<file path="src/rtl/pxi_lb_pkg.sv">
// Shared definitions for the PXI local-bus target.
// Contents:
//   - local-bus width constants (data, byte enables, word address range)
//   - target FSM state encoding
//   - helper that converts the wait-state parameter into a counter load value
package pxi_lb_pkg;

   localparam int LB_DATA_W   = 32;
   localparam int LB_BE_W     = 4;
   localparam int LB_ADDR_MSB = 31;
   localparam int LB_ADDR_LSB = 2;

   typedef enum logic [2:0] {
      IDLE  = 3'd0,
      RREQ  = 3'd1,
      RCAP  = 3'd2,
      RWAIT = 3'd3,
      WWAIT = 3'd4,
      BEAT  = 3'd5
   } lb_state_t;

   // Wait-state counts are 0..15; larger values are clipped so the
   // 4-bit counter never silently wraps.
   function automatic logic [3:0] wait_load(input int ws);
      if (ws > 15) begin
         return 4'd15;
      end
      return 4'(ws);
   endfunction

endpackage

</file>
<file path="src/rtl/pxi_lb_target.sv">
// PXI local-bus target stage.
// Decodes a BASE_ADDR window on the latched word address and runs single or
// burst read/write data phases, turning every beat into a user register
// strobe. All outputs are registered.
// Ports:
//   CLK, RST            clock, synchronous active-high reset
//   ADS_N, LQA, LW_R    address strobe, latched word address, direction
//   BLAST_N, LBE_N      last-beat flag, active-low byte enables
//   LD_IN               write data from the master
//   LD_OUT, LD_OE       read data to the master and its tristate enable
//   READY_N             beat ready, active low
//   USR_WR, USR_RD      one-cycle write strobe / read request
//   USR_ADDR            word offset inside the window
//   USR_WDATA, USR_BE   write data and active-high byte enables
//   USR_RDATA           read data, valid one cycle after USR_RD
module pxi_lb_target
   import pxi_lb_pkg::*;
#(
   parameter logic [31:0] BASE_ADDR   = 32'h0000_4000,
   parameter int          ADDR_BITS   = 8,
   parameter int          WAIT_STATES = 1
) (
   input  logic                           CLK,
   input  logic                           RST,
   input  logic                           ADS_N,
   input  logic [LB_ADDR_MSB:LB_ADDR_LSB] LQA,
   input  logic                           LW_R,
   input  logic                           BLAST_N,
   input  logic [LB_BE_W-1:0]             LBE_N,
   input  logic [LB_DATA_W-1:0]           LD_IN,
   output logic [LB_DATA_W-1:0]           LD_OUT,
   output logic                           LD_OE,
   output logic                           READY_N,
   output logic                           USR_WR,
   output logic                           USR_RD,
   output logic [ADDR_BITS-1:0]           USR_ADDR,
   output logic [LB_DATA_W-1:0]           USR_WDATA,
   output logic [LB_BE_W-1:0]             USR_BE,
   input  logic [LB_DATA_W-1:0]           USR_RDATA
);

   localparam logic       SKIP_WAIT = (WAIT_STATES == 0);
   localparam logic [3:0] WAIT_LOAD = wait_load(WAIT_STATES);

   lb_state_t            state_reg;
   logic [3:0]           cnt_reg;
   logic [ADDR_BITS-1:0] off_reg;
   logic                 wr_reg;

   logic                 hit;
   logic [ADDR_BITS-1:0] lqa_off;
   logic [ADDR_BITS-1:0] off_inc;

   assign hit     = (LQA[31:ADDR_BITS+2] == BASE_ADDR[31:ADDR_BITS+2]);
   assign lqa_off = LQA[ADDR_BITS+1:2];
   assign off_inc = off_reg + ADDR_BITS'(1);   // wraps modulo the window size

   // READY_N is registered, so it is pulled low on the same edge that enters
   // BEAT; it is therefore low exactly while the FSM sits in BEAT.
   always_ff @(posedge CLK) begin
      if (RST) begin
         state_reg <= IDLE;
         cnt_reg   <= '0;
         off_reg   <= '0;
         wr_reg    <= 1'b0;
         READY_N   <= 1'b1;
         LD_OE     <= 1'b0;
         LD_OUT    <= '0;
         USR_WR    <= 1'b0;
         USR_RD    <= 1'b0;
         USR_ADDR  <= '0;
         USR_WDATA <= '0;
         USR_BE    <= '0;
      end else begin
         READY_N <= 1'b1;
         USR_WR  <= 1'b0;
         USR_RD  <= 1'b0;

         case (state_reg)
            IDLE: begin
               if (!ADS_N && hit) begin
                  off_reg <= lqa_off;
                  cnt_reg <= WAIT_LOAD;
                  wr_reg  <= LW_R;
                  if (LW_R) begin
                     if (SKIP_WAIT) begin
                        state_reg <= BEAT;
                        READY_N   <= 1'b0;
                     end else begin
                        state_reg <= WWAIT;
                     end
                  end else begin
                     state_reg <= RREQ;
                     USR_RD    <= 1'b1;
                     USR_ADDR  <= lqa_off;
                     LD_OE     <= 1'b1;
                  end
               end
            end

            // USR_RD is high during this state; the user data arrives next cycle.
            RREQ: begin
               state_reg <= RCAP;
            end

            RCAP: begin
               LD_OUT <= USR_RDATA;
               if (SKIP_WAIT) begin
                  state_reg <= BEAT;
                  READY_N   <= 1'b0;
               end else begin
                  state_reg <= RWAIT;
               end
            end

            // cnt_reg holds the wait cycles still to spend, including the
            // current one, so the wait state lasts exactly WAIT_STATES cycles.
            RWAIT, WWAIT: begin
               if (cnt_reg <= 4'd1) begin
                  cnt_reg   <= '0;
                  state_reg <= BEAT;
                  READY_N   <= 1'b0;
               end else begin
                  cnt_reg <= cnt_reg - 4'd1;
               end
            end

            BEAT: begin
               if (wr_reg) begin
                  USR_WR    <= 1'b1;
                  USR_WDATA <= LD_IN;
                  USR_BE    <= ~LBE_N;
                  USR_ADDR  <= off_reg;
               end
               if (!BLAST_N) begin
                  state_reg <= IDLE;
                  LD_OE     <= 1'b0;
               end else begin
                  off_reg <= off_inc;
                  cnt_reg <= WAIT_LOAD;
                  if (wr_reg) begin
                     if (SKIP_WAIT) begin
                        state_reg <= BEAT;
                        READY_N   <= 1'b0;
                     end else begin
                        state_reg <= WWAIT;
                     end
                  end else begin
                     state_reg <= RREQ;
                     USR_RD    <= 1'b1;
                     USR_ADDR  <= off_inc;
                  end
               end
            end

            default: begin
               state_reg <= IDLE;
               LD_OE     <= 1'b0;
            end
         endcase
      end
   end

endmodule

</file>
<file path="config.mk">
export PLATFORM = ihp-sg13g2
export DESIGN_NAME = pxi_lb_target
export DESIGN_NICKNAME = d
export VERILOG_FILES = /design/src/rtl/pxi_lb_pkg.sv /design/src/rtl/pxi_lb_target.sv
export SDC_FILE = /design/constraint.sdc
export NUM_CORES = 1
export LEC_CHECK = 0
export ABC_AREA = 1
export ABC_CLOCK_PERIOD_IN_PS = 3100
export BUFFER_PORTS_ARGS = -buffer_cell sg13g2_buf_2
export CAP_MARGIN = 20
export CORE_MARGIN = 24
export CORE_UTILIZATION = 43
export DETAILED_ROUTE_END_ITERATION = 6
export PLACE_DENSITY_LB_ADDON = 0.25
export SYNTH_ARGS = -nofsm -noshare
export SYNTH_HDL_FRONTEND = slang
export SYNTH_SLANG_ARGS = --single-unit
</file>
<file path="constraint.sdc">
create_clock -name CLK -period 3.1 [get_ports CLK]
set_clock_uncertainty 0.15 [all_clocks]
set_input_delay 0.155 -clock CLK [delete_from_list [all_inputs] [get_ports CLK]]
set_output_delay 0.155 -clock CLK [all_outputs]
set_load 0.02 [all_outputs]
</file>
# After elaboration in Yosys (flattened, before gate mapping)
# Cells that the tools add are included.
# word_totals
reg_bits	96
inputBits	103
output_inout_bits	80
elab_cells	76
# classes
n_addsub	2
order_cmp	1
n_eq_ne	11
muxes	30
n_bitwise	4
reduce_logical	16
# op_table
cell	count
$mux 8	7
$pmux 8 s2	2
$eq 22x5->1 const B	1
$mux 3	5
$pmux 3 s5	1
$mux 4	3
$pmux 4 s3	1
$ne 2x2->1 const B	5
$mux 1	9
$reduce_and 3->1	3
$add 8x1->8 const B	1
$eq 3x2->1 const B	2
$eq 3x3->1 const B	2
$reduce_and 2->1	3
$reduce_or 2->1	3
$le 4x1->1 const B	1
$not 4->4	1
$reduce_and 4->1	1
$reduce_or 4->1	1
$sub 4x1->4 const B	1
$eq 3x1->1 const B	1
$logic_not 3->1	1
$not 1->1	3
$pmux 1 s3	1
5 further kinds	5

# Depth between registers and ports, before layout
# Gate-level depths: netlist of run 1.
# logic_depth
ltp_word	4
depth_mapped	13
ltp_nobuf	11

# Least setup slack after synthesis of run 1
# Ideal clock, no wire load.
# synth_timing
path_type	register to register
start	reg state_reg[0]
end	reg off_reg[7]
setup_ps	121
arrival_ps	940
required_time_ps	2829
path_slack_ps	1890
stages_incl_launch_ff	13
n_path_buf	2
period_less_slack_ps	1210
cell_sequence	dfrbpq_1 inv_2 nor2_2 nand2_1 buf_4 inv_4 nand2_1 inv_1 a21oi_1 nand2_2 buf_8 nor3_2 nor2_2
# synth_via
elab_chain_cells	3
word_cells_on_any_way	7
cone_classes	eq/ne: 3; mux: 1; reduce/logical: 3
# synth_rtl
item	line_no	rtl
from (decl)	pxi_lb_target.sv:45	lb_state_t state_reg;
from (signal assigned)	pxi_lb_target.sv:62	state_reg <= IDLE;
from (signal assigned)	pxi_lb_target.sv:87	state_reg <= BEAT;
from (signal assigned)	pxi_lb_target.sv:90	state_reg <= WWAIT;
$eq 3x3->1 or $logic_not 3->1 (tied branches)	pxi_lb_target.sv:79	case (state_reg)
$ne 2x2->1 (no line) or $reduce_bool 2->1 (tied branches)	n/a	
$reduce_and 3->1 (no line)	n/a	
to (signal assigned)	pxi_lb_target.sv:82	off_reg <= lqa_off;
to (signal assigned)	pxi_lb_target.sv:139	off_reg <= off_inc;
to (decl)	pxi_lb_target.sv:47	logic [ADDR_BITS-1:0] off_reg;
# Parallel ways exist; a longest one is shown, timed or not.
# A chain may end at the register's enable or synchronous reset.

# Worst setup path in the final report of run 1
# layout_timing
start	reg state_reg[0]
end	reg USR_WDATA[26]
# layout_via
elab_chain_cells	2
# layout_rtl
item	line_no	rtl
$eq 3x3->1	pxi_lb_target.sv:79	
$reduce_and 2->1 (no line)	n/a	
to (signal assigned)	pxi_lb_target.sv:72	USR_WDATA <= '0;
to (signal assigned)	pxi_lb_target.sv:131	USR_WDATA <= LD_IN;
to (decl)	pxi_lb_target.sv:37	output logic [LB_DATA_W-1:0] USR_WDATA,
# No other way between the ends.

==> flow_metrics.tcl, run 1 <==
set metrics [dict create \
    vias 4656 \
    path_clk_slew_ns 0.03 \
    r2r-start "state_reg[0]" \
    endpoint_kind "flip-flop" \
    final_common_cell "buf_2" \
    grt_use_metal3_pct 13.0 \
    fin_nets 1021 \
    first_pass_iters 4 \
    ant_nets 0 \
    dpl.hpwl_um 16800 \
    cts_tree "done" \
    cts_resized 0 \
    grtUsageTotal_pct 8.70 \
    status "finished with violations" \
    startpoint_type "flip-flop" \
    htree_levels 4 \
    coreArea_mm2 0.0189 \
    grt_pass1_vias 4890 \
    area_growth_pct 50.6 \
    port-buffer-count 182 \
    drv_fanout 1 \
    drt_iter0_markers 175 \
    grt.busiest_layer "Metal2" \
    netlist_instances 541 \
    regToRegSetupSlack_ns 1.21 \
    p_total_uw 3920 \
    drt_wl_total_um 22600 \
    switching_share_pct 23.5 \
    period_minus_slack_ns 1.89 \
    tns_ns 0 \
    reg.largest.list "LD_OUT x32, USR_WDATA x32" \
    nFillCells 907 \
    report.final.slew_viol_count 0 \
    pin_count 183 \
    nWellTaps 0 \
    cellPowerDensity_mw_per_mm2 311 \
    die_x_um 188 \
    worst_pin_slew_ns 0.301 \
    reg2reg_depth 12 \
    setup.worst_path.class "flip-flop to flip-flop" \
    yosysSeqAreaShare_pct 56.1 \
    use_metal4_pct 0.0497 \
    post_drt_wl_per_cell_um 24.7 \
    start_util_pct 44.2 \
    max_cap_violations 0 \
    drive_gt1_share_pct 23.9 \
    ys_types 28 \
    place_congestion 0.583 \
    grt_max_degree 17 \
    cts-root-buf "buf_8" \
    clkSinkCount 96 \
    cts_buffers 17 \
    clk_latency_ns 0.29 \
    cts_max_path_buffers 2 \
    multiInputGateArea_mm2 0.00282 \
    rows 36 \
    postCtsSetupRepairBufs 0 \
    relSlewSlack_pct 88.0 \
    period_share_pct 60.9 \
    crit_fanout 8 \
    ff_latch_area_mm2 0.00470 \
    grt_util_metal2_pct 22.9 \
    die_h_um 188 \
    avgSynthCellArea_um2 15.5 \
    route.detailed.drc 0 \
    final_cell_mix "183 x buf_2, 98 x a21oi_1, 96 x dfrbpq_1, 96 x tiehi, 95 x o21ai_1" \
    worstPathRequired_ns 3.12 \
    violations "fanout limit" \
    min_path_type "input pin to flip-flop" \
    viasPerCell 5.08 \
    yosys_warnings 1 \
    timing.fmax_ghz 0.529 \
    pwr-share-comb_pct 19.9 \
    antenna_found_initial 0 \
    irDropWorstVdd_v 0.00289 \
    p_leak_uw 0.494 \
    critPathLaunch "state_reg[0]" \
    endpoint "USR_WDATA[26]" \
    grt_pass1_wl_um 34900 \
    switching_power_uw 920 \
    synth-seq-cells 96 \
    die_area_mm2 0.0352 \
    netlist_area_mm2 0.00838 \
    rsz0062_at_grt "no" \
    cp.arrival_ns 1.91 \
    grt-ovfl-total 0 \
    final-hold-violation-count 0 \
    r2r-end "USR_WDATA[26]" \
    pwr-share-clk_pct 29.0 \
    antenna_cells 0 \
    setup_viol 0 \
    seq_power_share_pct 51.1 \
    internal_power_uw 3000 \
    cts_hold_buf 73 \
]
-- worst min-delay path by stage --
stage	startpoint	depth (start not counted)	end	slack, ns
2_1_floorplan	LBE_N[3]	1	USR_BE[3]	0.08
3_3_place_gp	cnt_reg[3]	2	cnt_reg[3]	0.12
3_5_place_dp	cnt_reg[3]	2	cnt_reg[3]	0.12
4_1_cts	LQA[8]	5	off_reg[6]	0.004
5_1_grt	LQA[8]	5	USR_ADDR[6]	0.04
6_report	LQA[8]	5	off_reg[6]	0.01
-- layer usage --
layer   routed length, um  part of all wire (%)  up-vias
Metal1                  -                     -     2484
Metal2              12800                    57     2090
Metal3               9450                    42       82
Metal4                381                   1.7        0
Metal5                  0                     0        -
-- through the flow --
step	setup slack (ns)	hold WS, ns	std cells	utilization (%)	instance area (um2)
5_1_grt	1.03	0.0425	916	66.6	12600
3_3_place_gp	1.33	0.117	826	56.4	10700
3_5_place_dp	1.26	0.123	826	56.4	10700
6_report	1.21	0.0128	916	66.6	12600
2_1_floorplan	1.89	0.0763	636	-	9070
4_1_cts	1.23	0.00369	916	66.6	12600
-- synth_stat cells --
cell type  instances  area, um2
buf_1             15        109
and3_1             1       12.7
nand2_2            6       65.3
nand2b_1           4       36.3
tiehi              1       7.26
a21oi_2            1       14.5
nor2_1            44        319
nor2b_1            4       36.3
nor3_2             2       32.7
dfrbpq_1          96       4700
nand3b_1           1       12.7
inv_4              2       21.8
inv_1             87        474
nand3_1            9       81.6
buf_2              8       72.6
inv_2              4       29.0
nand2_1           39        283
a21oi_1           98        889
o21ai_1           95        862
nor2_2             4       43.5
a22oi_1            1       10.8
nand4_1            1       10.9
buf_8              3       70.8
xor2_1             1       14.5
buf_4              5       72.6
a21o_1             1       12.7
xnor2_1            2       29.0
nor3_1             6       54.4
-- final cells by class --
class | instances | share of cell area [%]
Clock buffer | 17 | 5.94
Sequential cell | 96 | 37.3
Multi-Input combinational cell | 320 | 22.4
Inverter | 93 | 4.15
Tie cell | 96 | 5.52
Timing Repair Buffer | 294 | 24.8
-- kinds of logic after synthesis --
kind of cell / after synthesis / synth area share (%)
flip-flops: 96 / 56.1
buffers and inverters: 124 / 10.1
other: 1 / 0.0866
AO/OA/AOI/OAI: 196 / 21.3
AND/OR/NAND/NOR: 121 / 11.8
XOR/XNOR: 3 / 0.520
-- power by group through the flow --
stage                     registers [uW]  logic [uW]  clock network (uW)
after floorplan                     2070         420                   0
after global placement              2010         687                   0
after detailed placement            2020         715                   0
after CTS                           2000         774                1160
after global routing                2020         872                1200
final                               2000         782                1140
-- critical path: stages (launching register included) --
cell,delay (ns)
dfrbpq_1,0.20
inv_2,0.04
nor2_2,0.06
nand2_1,0.16
inv_4,0.07
nand2_1,0.13
buf_1,0.17
buf_1,0.14
buf_1,0.14
buf_1,0.16
buf_1,0.16
o21ai_1,0.12
a21oi_1,0.05
Power figures use the tool's default switching activity.
==> inputs of run 2 (changes only) <==
--- a/config.mk
+++ b/config.mk
@@ -5,8 +5,8 @@
 export SDC_FILE = /design/constraint.sdc
 export NUM_CORES = 1
 export LEC_CHECK = 0
-export ABC_AREA = 1
-export ABC_CLOCK_PERIOD_IN_PS = 3100
+export ABC_AREA = 0
+export ABC_CLOCK_PERIOD_IN_PS = 1550
 export BUFFER_PORTS_ARGS = -buffer_cell sg13g2_buf_2
 export CAP_MARGIN = 20
 export CORE_MARGIN = 24
==> constraint.sdc (replaced) <==
create_clock -name CLK -period 1.55 [get_ports CLK]
set_clock_uncertainty 0.15 [all_clocks]
set_input_delay 0.0775 -clock CLK [delete_from_list [all_inputs] [get_ports CLK]]
set_output_delay 0.0775 -clock CLK [all_outputs]
set_load 0.02 [all_outputs]
==> run 2 against run 1 <==
Effect of this change: the run still ends with fanout limit unresolved; clock power increased by 99%; first-iteration DRC count is 63% higher; flip-flop and latch count did not move; synthesized area up 2.7%; register-to-register slack got worse by 1.1 ns; sequential power rose by 68%; power rose by 51%; critical endpoint is now USR_WDATA[9]; largest cell class unchanged.
==> flow_metrics.tcl, run 2 <==
set metrics [dict create \
    status "finished with violations" \
    violations "fanout limit" \
    cts-root-buf "buf_8" \
    synth_top_area_share_pct 54.6 \
    design_area_mm2 0.0131 \
    timing.fmax_ghz 0.694 \
    whs_endpoint "state_reg[2]" \
    clk_latency_ns 0.29 \
    path_delay_family "simple AND/OR/NAND/NOR gates" \
    cp.arrival_ns 1.45 \
    relSlewSlack_pct 89.7 \
    cpPeakStageDelay_ns 0.23 \
    cellPowerDensity_mw_per_mm2 453 \
    switching_power_uw 849 \
    synthTopCellsByArea "dfrbpq_1 55%, nand2_1 13%, a21oi_1 10%" \
    period_minus_slack_ns 1.44 \
    nFillCells 913 \
    start_util_pct 44.8 \
    startpoint_type "flip-flop" \
    grt_pass1_vias 5077 \
    htree_levels 4 \
    synth.largest_area_cell "dfrbpq_1" \
    rows 36 \
    worst_pin_slew_ns 0.257 \
    regToRegSetupSlack_ns 0.11 \
    pwr-share-comb_pct 5.2 \
    min_path_type "input pin to flip-flop" \
    pin_count 183 \
    r2r-end "USR_WDATA[9]" \
    seq_power_share_pct 56.5 \
    grt_pass1_wl_um 36800 \
    critPathLaunch "state_reg[0]" \
    first_pass_iters 4 \
    reg2reg_depth 7 \
    max_cap_violations 0 \
    drv_fanout 1 \
    min_from "BLAST_N" \
    metal3WireLength_um 10400 \
    cts_tree "done" \
    whs_ns 0.0465 \
    clkSinkCount 96 \
    synth.most_common_cell "nand2_1" \
    report.final.slew_viol_count 0 \
    endpoint_kind "flip-flop" \
    post_drt_wl_per_cell_um 26.1 \
    yosys_warnings 1 \
    ant_nets 0 \
    dp_cells 841 \
    place_congestion 0.608 \
    path_cells "buf_1 -> and2_2 -> and2_1 -> buf_4 -> buf_2 -> nand2_1 -> a21oi_1" \
    crit_fanout 8 \
    dpl.hpwl_um 18400 \
    irDropWorstVdd_v 0.0113 \
    pwr-share-clk_pct 38.4 \
    ys_types 34 \
    grtUsageTotal_pct 9.01 \
    rsz0062_at_grt "no" \
    final_cell_mix "191 x buf_2, 151 x nand2_1, 98 x a21oi_1" \
    synthTopCellsByCount "151 x nand2_1, 98 x a21oi_1, 96 x dfrbpq_1" \
    drt_iter0_markers 285 \
    die_x_um 189 \
    area_growth_pct 52.3 \
    antenna_cells 0 \
    postCtsSetupRepairBufs 0 \
    internal_power_uw 5080 \
    fin_nets 1041 \
    grt_max_degree 17 \
    worstPathRequired_ns 1.55 \
    antenna_found_initial 0 \
    final-hold-violation-count 0 \
    finalNonFillerCells 936 \
    drt_wl_total_um 24400 \
    die_h_um 189 \
    port-buffer-count 182 \
    synth-seq-cells 96 \
    cp.buffers_inverters 3 \
    utilization_pct 68.2 \
    cts_max_path_buffers 2 \
    hold_depth 6 \
    netlist_instances 541 \
    path_clk_slew_ns 0.03 \
    setup_viol 0 \
    reg.largest.list "LD_OUT x32, USR_WDATA x32" \
    die_area_mm2 0.0359 \
    final_common_cell "buf_2" \
    netlist_area_mm2 0.00861 \
    avgSynthCellArea_um2 15.9 \
    setup.worst_path.class "flip-flop to flip-flop" \
    switching_share_pct 14.3 \
    viasPerCell 5.30 \
    place_area_mm2 0.0111 \
    grt-ovfl-total 0 \
    tns_ns 0 \
    coreArea_mm2 0.0192 \
    nWellTaps 0 \
    cts_buffers 17 \
    p_leak_uw 0.480 \
    wl_metal4_um 585 \
    drive_gt1_share_pct 23.3 \
    vias 4965 \
    cp_slowest_cell "dfrbpq_1" \
    period_share_pct 92.9 \
    yosysSeqAreaShare_pct 54.6 \
    route.detailed.drc 0 \
    ys.flop_type "dfrbpq_1" \
    r2r-start "state_reg[0]" \
    drt-metal2-wl_um 13400 \
]
-- run 2: area by class of cell --
cell class,instances,area (um2),share of cell area (%)
sequential,96,4700,35.9
clock buffer,17,749,5.72
inverter,8,43.5,0.332
multi-input combinational,395,3470,26.5
tie,96,697,5.32
timing repair buffer,324,3440,26.2
-- run 2: tightest hold or removal path: cells and delay by family --
kind / cells / cell delay (ns)
compound gates: 3 / 0.18
simple gates: 2 / 0.12
buf+inv: 1 / 0.08
-- run 2: worst max path at each step --
| stage | end | cells after the start |
|---|---|---|
| floorplan | off_reg[3] | 8 |
| global placement | USR_ADDR[7] | 8 |
| detailed placement | off_reg[4] | 8 |
| CTS | off_reg[4] | 8 |
| global route | cnt_reg[2] | 6 |
| finish | USR_WDATA[9] | 7 |
-- run 2: stage by stage --
step,worst slack (ns),power [uW]
detailed placement,0.0703,3550
global route,0.00238,6080
floorplan,0.255,3440
CTS,0.0344,5950
global placement,0.142,3550
finish,0.110,5930
-- run 2: power groups by stage --
| stage | combinational (uW) | clock [uW] | sequential [uW] |
|---|---|---|---|
| 4_1_cts | 296 | 2310 | 3350 |
| 5_1_grt | 331 | 2400 | 3350 |
| 6_report | 306 | 2270 | 3350 |
| 3_5_place_dp | 172 | 0 | 3380 |
| 3_3_place_gp | 167 | 0 | 3380 |
| 2_1_floorplan | 64.0 | 0 | 3380 |
-- run 2: logic make-up (layout without fill, tap and decap cells) --
kind of cell,count (synthesis),in the layout,synth area share (%)
AO/OA/AOI/OAI,135,135,15.0
buffers and inverters,49,349,4.91
multiplexers,10,10,2.11
AND/OR/NAND/NOR,250,250,23.3
other,1,96,0.0843
flip-flops,96,96,54.6
-- run 2: metal layers --
| metal | vias up | track usage, % | share of wire, % |
|---|---|---|---|
| Metal5 | - | 0 | 0 |
| Metal4 | 0 | 0.148 | 2.4 |
| Metal3 | 91 | 13.7 | 43 |
| Metal2 | 2284 | 23.3 | 55 |
| Metal1 | 2590 | - | - |
-- run 2: timing repair --
item,4_1_cts,5_1_grt
resized for setup,0,3
endpoints found under the hold margin,92,0
hold buffers,78,0
setup endpoints to repair,0,10
==> inputs of run 3 (changes only) <==
--- a/config.mk
+++ b/config.mk
@@ -13,6 +13,7 @@
 export CORE_UTILIZATION = 43
 export DETAILED_ROUTE_END_ITERATION = 6
 export PLACE_DENSITY_LB_ADDON = 0.25
+export REMOVE_ABC_BUFFERS = 1
 export SYNTH_ARGS = -nofsm -noshare
 export SYNTH_HDL_FRONTEND = slang
 export SYNTH_SLANG_ARGS = --single-unit
==> constraint.sdc (replaced) <==
create_clock -name CLK -period 1.55 [get_ports CLK]
set_clock_uncertainty 0.15 [all_clocks]
set_input_delay 0 -clock CLK [delete_from_list [all_inputs] [get_ports CLK]]
set_output_delay 0 -clock CLK [all_outputs]
set_load 0.02 [all_outputs]
==> run 3 against run 2 <==
Effect of this change: power barely moved; flip-flop and latch count is the same; non-clock buffer count fell by 3; largest power group unchanged; sequential share of layout area fell by 0.084 points; sequential power hardly changed; clock power barely moved; combinational power about the same; routed wire length fell by 2.4%; register-to-register slack about the same; clock-buffer cell count did not move; die area stayed put; the flow still finishes with violations (fanout limit); worst setup slack got worse by 0.0091 ns.
==> flow_metrics.tcl, run 3 (synthesized netlist as in run 2, its figures left out) <==
set metrics [dict create \
    viasPerCell 5.37 \
    drv_fanout 1 \
    drt_wl_total_um 23900 \
    route.detailed.drc 0 \
    endpoint_kind "flip-flop" \
    finalNonFillerCells 933 \
    nFillCells 908 \
    rows 36 \
    internal_power_uw 5080 \
    post_drt_wl_per_cell_um 25.6 \
    p_total_uw 5930 \
    dp_cells 836 \
    cts_tree "done" \
    switching_power_uw 849 \
    htree_levels 4 \
    antenna_found_initial 0 \
    nWellTaps 0 \
    worstPathRequired_ns 1.58 \
    final_common_cell "buf_2" \
    area_growth_pct 52.6 \
    grt-ovfl-total 0 \
    setup_viol 0 \
    die_area_mm2 0.0359 \
    coreArea_mm2 0.0192 \
    path_clk_slew_ns 0.03 \
    cts-root-buf "buf_8" \
    cts_max_path_buffers 2 \
    pwr-share-comb_pct 5.2 \
    ant_nets 0 \
    cp.arrival_ns 1.48 \
    vias 5013 \
    crit_fanout 8 \
    drive_gt1_share_pct 23.9 \
    pin_count 183 \
    timing.fmax_ghz 0.690 \
    final-hold-violation-count 0 \
    antenna_cells 0 \
    cellPowerDensity_mw_per_mm2 452 \
    setup.worst_path.class "flip-flop to flip-flop" \
    utilization_pct 68.4 \
    clk_latency_ns 0.29 \
    final_cell_mix "189 x buf_2, 150 x nand2_1, 98 x a21oi_1" \
    dpl.hpwl_um 18000 \
    cts_buffers 17 \
    drt_iter0_markers 264 \
    period_share_pct 93.5 \
    clkSinkCount 96 \
    die_h_um 189 \
    fin_nets 1038 \
    port-buffer-count 182 \
    irDropWorstVdd_v 0.00625 \
    period_minus_slack_ns 1.45 \
    place_area_mm2 0.0111 \
    startpoint_type "flip-flop" \
    start_util_pct 44.8 \
    die_x_um 189 \
    pwr-share-clk_pct 38.4 \
    grt_pass1_vias 4998 \
    worst_pin_slew_ns 0.252 \
    reg.largest.list "LD_OUT x32, USR_WDATA x32" \
    grt_max_degree 17 \
    grt_pass1_wl_um 35900 \
    first_pass_iters 4 \
    status "finished with violations" \
    report.final.slew_viol_count 0 \
    regToRegSetupSlack_ns 0.10 \
    min_path_type "input pin to flip-flop" \
    whs_ns 0.0279 \
    p_leak_uw 0.481 \
    switching_share_pct 14.3 \
    place_congestion 0.619 \
    grtUsageTotal_pct 8.86 \
    seq_power_share_pct 56.5 \
    violations "fanout limit" \
    rsz0062_at_grt "yes" \
    relSlewSlack_pct 90.0 \
    design_area_mm2 0.0131 \
    max_cap_violations 0 \
]
## run 3: final timing paths
| kind | startpoint | depth (start not counted) | end |
|---|---|---|---|
| max | state_reg[1] | 7 | state_reg[2] |
| min reg2reg | cnt_reg[3] | 1 | cnt_reg[3] |
| min | LQA[14] | 6 | USR_ADDR[0] |
| max reg2reg | state_reg[1] | 7 | state_reg[2] |
## run 3: layer usage
metal / wire length (um) / global-route usage [%] / vias up
Metal5: 21 / 0 / -
Metal4: 708 / 0.358 / 2
Metal3: 9870 / 12.8 / 135
Metal2: 13300 / 23.5 / 2289
Metal1: - / - / 2587
## run 3: power groups by stage
stage	Clock, uW	Combinational, uW	Sequential [uW]
after global placement	0	170	3380
after CTS	2300	297	3350
after global routing	2410	330	3350
final	2280	307	3350
after floorplan	0	44.0	3380
after detailed placement	0	173	3380
## run 3: repair_timing
action | in CTS | in global routing
setup endpoints to repair | 0 | 11
setup buffers | 0 | 1
hold buffers | 79 | 0
hold endpoints to repair | 94 | 0
gates resized for setup | 0 | 6
## run 3: critical path: stages (launching register included)
cell	delay (ns)
dfrbpq_1	0.20
buf_1	0.14
buf_1	0.17
a22oi_1	0.18
or2_1	0.17
o21ai_1	0.09
o21ai_1	0.13
and2_1	0.11
## run 3: area by class of cell
cell class	instances	area (um2)	area share (%)
flip-flops and latches	96	4700	35.8
multi-input cells	395	3480	26.5
inverters	8	43.5	0.332
repair buffers	321	3460	26.3
tie cells	96	697	5.30
clock buffers	17	749	5.71
## run 3: through the flow
stage / setup TNS [ns] / setup slack (ns)
2_1_floorplan: -1.83 / -0.0610
3_3_place_gp: 0 / 0.148
3_5_place_dp: 0 / 0.107
4_1_cts: 0 / 0.104
5_1_grt: -0.00107 / -0.00107
6_report: 0 / 0.101
